File: src/rtl/service_sequencer_pkg.sv
// Shared definitions for the service sequencer and its encoder hookup.
// - state_e         : sequencer FSM states
// - N_REQ / IDX_W   : request channel count and index width (match the encoder)
// - DEFAULT_TIMEOUT : default BUSY abort limit in cycles
package service_sequencer_pkg;

  localparam int unsigned N_REQ           = 8;
  localparam int unsigned IDX_W           = 3;
  localparam int unsigned DEFAULT_TIMEOUT = 255;

  typedef enum logic [1:0] {
    StIdle,
    StIssue,
    StBusy,
    StClear
  } state_e;

endpackage

File: src/rtl/sticky_req_reg.sv
// Sticky pending-request register.
// Ports:
//   clk   - clock
//   reset - synchronous active-high reset, clears every pending bit
//   set   - request strobes, one per channel
//   clr   - clear mask (one-hot or zero)
//   pend  - registered pending bits
// A bit that is set and cleared in the same cycle stays pending.
module sticky_req_reg
  import service_sequencer_pkg::*;
(
  input  logic             clk,
  input  logic             reset,
  input  logic [N_REQ-1:0] set,
  input  logic [N_REQ-1:0] clr,
  output logic [N_REQ-1:0] pend
);

  always_ff @(posedge clk) begin
    if (reset) begin
      pend <= '0;
    end else begin
      pend <= (pend & ~clr) | set;
    end
  end

endmodule

File: src/rtl/service_sequencer.sv
// Service sequencer: holds sticky requests that feed an external 8-input
// priority encoder, then issues the encoder's winner as a single grant over a
// valid/ready handshake, waits for done or a timeout, and clears the serviced
// channel so the encoder re-arbitrates.
// Ports:
//   clk, reset   - clock, synchronous active-high reset
//   req_in       - request strobes (set pend bits)
//   pend         - sticky pending requests, bit k drives encoder in<k>
//   enc_num      - encoder index of highest pending request
//   enc_any      - encoder reports at least one pending request
//   grant_valid  - grant offered; grant_idx is the granted channel
//   grant_ready  - service unit accepts the grant
//   done         - service unit finished the current grant
//   busy         - high outside IDLE
//   timeout_err  - one-cycle pulse when a grant is aborted by timeout
//   serviced_cnt - saturating count of grants completed by done
module service_sequencer
  import service_sequencer_pkg::*;
#(
  parameter int unsigned TIMEOUT = DEFAULT_TIMEOUT,
  parameter int unsigned TO_W    = 8,
  parameter int unsigned CNT_W   = 16
) (
  input  logic             clk,
  input  logic             reset,
  input  logic [N_REQ-1:0] req_in,
  output logic [N_REQ-1:0] pend,
  input  logic [IDX_W-1:0] enc_num,
  input  logic             enc_any,
  output logic             grant_valid,
  output logic [IDX_W-1:0] grant_idx,
  input  logic             grant_ready,
  input  logic             done,
  output logic             busy,
  output logic             timeout_err,
  output logic [CNT_W-1:0] serviced_cnt
);

  // Counter exits at TIMEOUT-1, so it never needs to wrap.
  localparam logic [TO_W-1:0] ToLast = TO_W'(TIMEOUT - 1);

  state_e           state_q;
  logic [TO_W-1:0]  to_cnt_q;
  logic [N_REQ-1:0] clr_mask;

  assign clr_mask = (state_q == StClear) ? (N_REQ'(1) << grant_idx) : '0;

  sticky_req_reg u_sticky_req_reg (
    .clk   (clk),
    .reset (reset),
    .set   (req_in),
    .clr   (clr_mask),
    .pend  (pend)
  );

  // Outputs are registered alongside the state so they track it exactly.
  always_ff @(posedge clk) begin
    if (reset) begin
      state_q      <= StIdle;
      to_cnt_q     <= '0;
      grant_valid  <= 1'b0;
      grant_idx    <= '0;
      busy         <= 1'b0;
      timeout_err  <= 1'b0;
      serviced_cnt <= '0;
    end else begin
      timeout_err <= 1'b0;
      unique case (state_q)
        StIdle: begin
          if (enc_any) begin
            grant_idx   <= enc_num;
            grant_valid <= 1'b1;
            busy        <= 1'b1;
            state_q     <= StIssue;
          end
        end
        StIssue: begin
          // No timeout and done is ignored until the grant is accepted.
          if (grant_ready) begin
            grant_valid <= 1'b0;
            to_cnt_q    <= '0;
            state_q     <= StBusy;
          end
        end
        StBusy: begin
          if (done) begin
            if (serviced_cnt != '1) begin
              serviced_cnt <= serviced_cnt + CNT_W'(1);
            end
            state_q <= StClear;
          end else if (to_cnt_q == ToLast) begin
            timeout_err <= 1'b1;
            state_q     <= StClear;
          end else begin
            to_cnt_q <= to_cnt_q + TO_W'(1);
          end
        end
        StClear: begin
          // pend bit clears this cycle; IDLE then samples the settled encoder.
          busy    <= 1'b0;
          state_q <= StIdle;
        end
        default: begin
          state_q <= StIdle;
        end
      endcase
    end
  end

endmodule
File: config.mk
export PLATFORM = ihp-sg13g2
export DESIGN_NAME = service_sequencer
export DESIGN_NICKNAME = d
export VERILOG_FILES = /design/src/rtl/service_sequencer_pkg.sv /design/src/rtl/sticky_req_reg.sv /design/src/rtl/service_sequencer.sv
export SDC_FILE = /design/constraint.sdc
export NUM_CORES = 1
export LEC_CHECK = 0
export BUFFER_PORTS_ARGS = -buffer_cell sg13g2_buf_2
export CORE_AREA = 22 22 153 91
export CTS_BUF_LIST = sg13g2_buf_4 sg13g2_buf_8
export CTS_CLUSTER_DIAMETER = 30
export DETAILED_ROUTE_END_ITERATION = 7
export DIE_AREA = 0 0 175 113
export GPL_TIMING_DRIVEN = 0
export PLACE_DENSITY = 0.68
export SLEW_MARGIN = 20
export SYNTH_ARGS = -nofsm -noshare
export SYNTH_HDL_FRONTEND = slang
export SYNTH_SLANG_ARGS = --single-unit
File: constraint.sdc
create_clock -name clk -period 1.3 [get_ports clk]
set_input_delay 0 -clock clk [delete_from_list [all_inputs] [get_ports clk]]
set_output_delay 0 -clock clk [all_outputs]
set_load 0.01 [all_outputs]
==> Word level (Yosys, flattened, before mapping) <==
Index checks and enable logic that the tools add are counted.
{ "totals": {"output_inout_bits": 30, "register_bits": 40, "input_bits": 16, "wordCells": 51} }
{ "op_classes": {"n_bitwise": 4, "add_sub_neg": 2, "reduce_logical": 11, "n_eq_ne": 10, "n_mux": 15, "shift": 1} }
{ "op_table": {"columns": ["op", "count"], "rows": [
  ["$mux 8", 4],
  ["$add 16x1->16 const B", 1],
  ["$ne 16x16->1 const B", 1],
  ["$pmux 8 s2", 1],
  ["$reduce_and 3->1", 3],
  ["$add 8x1->8 const B", 1],
  ["$and 8x8->8", 1],
  ["$eq 8x8->1 const B", 1],
  ["$mux 2", 4],
  ["$ne 2x2->1 const B", 4],
  ["$not 8->8", 1],
  ["$or 8x8->8", 1],
  ["$pmux 2 s4", 1],
  ["$shl 1x3->8 const A", 1],
  ["$reduce_bool 2->1", 3],
  ["$eq 2x2->1 const B", 2],
  ["$pmux 1 s2", 2],
  ["$reduce_and 2->1", 2],
  ["$reduce_and 4->1", 1],
  ["$mux 1", 3],
  ["$ne 3x3->1 const B", 1],
  ["$reduce_or 3->1", 1],
  ["$eq 2x1->1 const B", 1],
  ["$logic_not 2->1", 1],
  ["$not 1->1", 1]
]} }

==> Longest topological paths before layout <==
{ "depth": {"ltp_word": 5, "depth_mapped": 5, "mapped_depth_nobuf": 4} }

==> Modules after synthesis <==
Synthesis repeated with hierarchy kept, for this count alone.
{ "hier_totals": {"cells_unflattened": 243, "area_unflattened_um2": 3853.7} }
{ "modules_own_cells": {"columns": ["mod", "cells_each", "instances", "area_each_um2", "seq_area_each_um2"], "rows": [
  ["service_sequencer", 210, 1, 3265.9, 1567.6],
  ["sticky_req_reg", 33, 1, 587.9, 391.9]
]} }

==> Least setup slack after synthesis <==
Ideal clock, no wire load.
{ "synth_path": {"path_kind": "flip-flop to flip-flop", "startpoint": "register serviced_cnt[4]", "endpoint": "register serviced_cnt[12]", "path_buffers": 1, "slack_ns": 0.114, "arrival_ns": 1.064, "required_time_ns": 1.178, "path_stages_with_launch": 6, "period_less_slack_ns": 1.186, "path_cell_list": "dfrbpq_1 > nand4_1 > or4_1 > buf_4 > nor4_2 > mux2_1"} }
{ "synth_via": {"elab_chain_len": 2, "word_cells_on_any_way": 3, "classes_between": "add/sub (1); eq/ne (1); reduce/logical (1)"} }
{ "synth_rtl": {"columns": ["item", "line_no", "source"], "rows": [
  ["from (decl)", "service_sequencer.sv:36", "output logic [CNT_W-1:0] serviced_cnt"],
  ["from (signal assigned)", "service_sequencer.sv:88", "serviced_cnt <= serviced_cnt + CNT_W'(1);"],
  ["parallel branches: the longest is 2 deep, another holds $add 16x1->16", null, null]
]} }
Parallel ways; which one is timed is not known.
A chain may end at the register's enable or synchronous reset.

==> Final worst setup path <==
{ "layout_path": {"startpoint": "register serviced_cnt[7]", "endpoint": "register serviced_cnt[12]"} }
The elaborated chain is that of the path after synthesis.

==> metrics.csv <==
stage,metric,value,unit
timing,RSZ-0062 raised after global routing,no,
setup_path,"Max FO, Critical Path",8,
drt,routed len/inst,22.58,um
timing,Worst-Margin Slew,0.2375,ns
yosys,synth warn,1,
timing,final hold viol count,0,
clock_network,clk root buf,buf_4,
global_route,vias in the first global route,1969,
timing,fin crit share,0.9384,
yosys,Synth cell types,28,
die,die area,19780,um^2
cells_and_area,final-layout fill cell count,508,
die,Ports,46,
timing,maximum clock rate,819.7,MHz
timing,max-fanout violation count,0,
drt,via count of the routed design,1830,
global_route,antenna violations before repair,0,
cells_and_area,n_diodes,0,
die,Die X,175,um
cells_and_area,final cell count without fillers,344,
power_and_ir_drop,Flop pwr share,0.712,
die,tap cell count,0,
drt,DRT Pass-1 Iters,4,
timing,post-route setup slack,0.08012,ns
yosys,Mapped Area,3799,um^2
global_route,first-pass GRT wire length,12160,um
status,status,finished clean,
power_and_ir_drop,combinational share of power,0.077,
setup_path,crit start category,flip-flop,
power_and_ir_drop,NetSw,0.0003762,W
timing,headroom to the max-slew limit,0.9053,
yosys,Mapped Cells,231,
setup_path,Crit path required time,1.41,ns
timing,Setup-failing EPs final,0,
clock_network,Clock Path Buffers,2,
placed_design,Placed Cells,321,
global_route,GRT Overall Usage,0.05654,
power_and_ir_drop,Total Power,0.002420,W
clock_network,TritonCTS clock tree,done,
timing,min Tclk post-route,1.220,ns
placed_design,dpl ws,-0.0009462,ns
timing,Setup Skew,0.002240,ns
run,max cap viols,0,
clock_network,Skew-Pair Late Insertion Delay,0.23,ns
yosys,syn_area_per_cell,16.45,um^2
cells_and_area,Final nets,362,
min_path,Hold Crit Class,input pin to flip-flop,
setup_path,worst path arrival time,1.33,ns
setup_path,endpoint class of the critical path,flip-flop,
drt,routed vias/inst,5.320,
global_route,largest net degree at the start of global routing,9,
global_route,GR Overflow Total,0,
placed_design,Routability Congestion,0.5425,
clock_network,CTS Buf Count,9,
setup_path,WS Path Type,flip-flop to flip-flop,
power_and_ir_drop,sw frac,0.1554,
clock_network,"Clk pin slew, worst setup/hold paths",0.04,ns
drt,DRC viols,0,
power_and_ir_drop,Leakage,270.4,nW
power_and_ir_drop,pwr dens,493.8,nW/um^2
die,# rows,18,
yosys,sequential fraction of the synthesis area,0.5158,
cells_and_area,synth-to-layout area growth,28.99,%
power_and_ir_drop,internal power,0.002044,W
clock_network,H-tree Lvls,3,
clock_network,CTS sink cnt,40,
yosys,flop and latch count out of synthesis,40,
timing,setup_tns,0,ns
die,Die H,113,um
power_and_ir_drop,Worst VDD drop,10.71,mV
placed_design,hpwl dp,6070,um
power_and_ir_drop,share of power burned in the clock network,0.211,
timing,Slew Limit Fails,0,
cells_and_area,fraction of layout cells with a size suffix above 1,0.2093,
timing,Hold Slack,0.02251,ns
die,Std-Cell Core Area,8883,um^2
drt,final WL,7768,um
drt,initial DRC count,74,
placed_design,Buffers on Ports,44,
drt,"antenna viol nets, final",0,
die,Initial Util,0.4277,
-- logic make-up (layout without fill, tap and decap cells) --
logic type	after synthesis	count (layout)	share of synthesized area
AOI/OAI and AO/OA	45	45	0.1089
buffers and inverters	30	104	0.05349
DFF	40	40	0.5158
muxes	15	15	0.07163
other	1	40	0.001910
and+or+nand+nor	100	100	0.2483
-- synth_stat cells (all sizes together) --
cell type | n | area (um^2)
nand2b | 5 | 45.36
a221oi | 1 | 14.52
nor4 | 8 | 97.98
nand2 | 11 | 79.83
or4 | 3 | 43.55
mux2 | 15 | 272.2
and2 | 11 | 99.79
inv | 22 | 119.8
buf | 8 | 83.46
and3 | 1 | 12.70
a21oi | 24 | 217.7
nand4 | 4 | 43.55
or3 | 3 | 39.92
nand3 | 5 | 45.36
and4 | 2 | 29.03
nor2 | 22 | 159.7
tiehi | 1 | 7.258
or2 | 3 | 29.03
nor3 | 11 | 99.79
o21ai | 20 | 181.4
dfrbpq | 40 | 1960
nor2b | 6 | 54.43
nand3b | 5 | 63.50
-- layout make-up --
cell class / instances / area (um^2) / area share
tie: 40 / 290.3 / 0.05924
clock buffer: 9 / 130.6 / 0.02666
buffer: 8 / 83.46 / 0.01703
timing repair buffer: 65 / 635.0 / 0.1296
inverter: 22 / 119.8 / 0.02444
multi-input combinational: 160 / 1677 / 0.3421
sequential: 40 / 1965 / 0.4010
-- state kept, by name (all words and copies together) (netlist names) --
name and count:
to_cnt_q 8, grant_idx 3, busy 1, grant_valid 1, serviced_cnt 16, u_sticky_req_reg.pend 8, timeout_err 1, state_q 2
-- through the flow --
stage,instance area (um^2),utilization
after floorplan,4082,-
after global placement,4482,0.5045
after detailed placement,4532,0.5102
after CTS,4828,0.5435
after global routing,4901,0.5517
final,4901,0.5517
-- worst max-delay path, stage by stage, from the launching register on --
cell and delay (ns):
dfrbpq_1 0.22, nand3_1 0.20, or4_1 0.24, buf_4 0.10, nor4_2 0.15, mux2_1 0.19
-- metal layers --
| metal | share of wire | track usage | wire length, um | vias to the layer above |
|---|---|---|---|---|
| Metal2 | 0.47 | 0.1278 | 3681 | 802 |
| Metal1 | - | - | - | 1018 |
| Metal3 | 0.52 | 0.1016 | 4041 | 10 |
| Metal5 | 0 | 0 | 0 | - |
| Metal4 | 0.0058 | 0 | 45 | 0 |
-- power by group through the flow --
stage                     clock network (W)  logic (W)  registers (W)
after global routing               0.000578   0.000207        0.00172
after detailed placement                  0   0.000168        0.00174
after global placement                    0   0.000158        0.00174
after floorplan                           0  0.0000929        0.00174
final                              0.000511   0.000187        0.00172
after CTS                          0.000531   0.000185        0.00172
-- cells in the final DEF, fill, tap and decap left out, drive strengths merged --
| cell type | n |
|---|---|
| a21oi | 24 |
| a221oi | 1 |
| and2 | 11 |
| and3 | 1 |
| and4 | 2 |
| buf | 73 |
| dfrbpq | 40 |
| dlygate4sd3 | 9 |
| inv | 22 |
| mux2 | 15 |
| nand2 | 11 |
| nand2b | 5 |
| nand3 | 5 |
| nand3b | 5 |
| nand4 | 4 |
| nor2 | 22 |
| nor2b | 6 |
| nor3 | 11 |
| nor4 | 8 |
| o21ai | 20 |
| or2 | 3 |
| or3 | 3 |
| or4 | 3 |
| tiehi | 40 |
-- timing repair --
item / CTS / global route
gates resized for setup: 1 / 9
hold endpoints to repair: 9 / 0
hold buffers: 9 / 0
endpoints found under the setup margin: 3 / 13
setup buffers: 2 / 3
cloned: 0 / 0
pin swaps: 1 / 0
-- worst paths after layout --
kind	from	to	slack [ns]	cells after the start
setup / recovery	serviced_cnt[7]	serviced_cnt[12]	0.08	5
hold / removal	reset	serviced_cnt[11]	0.02	3
setup reg to reg	serviced_cnt[7]	serviced_cnt[12]	0.08	5
hold reg to reg	serviced_cnt[4]	serviced_cnt[4]	0.30	1
(Power assumes the default switching activity.)
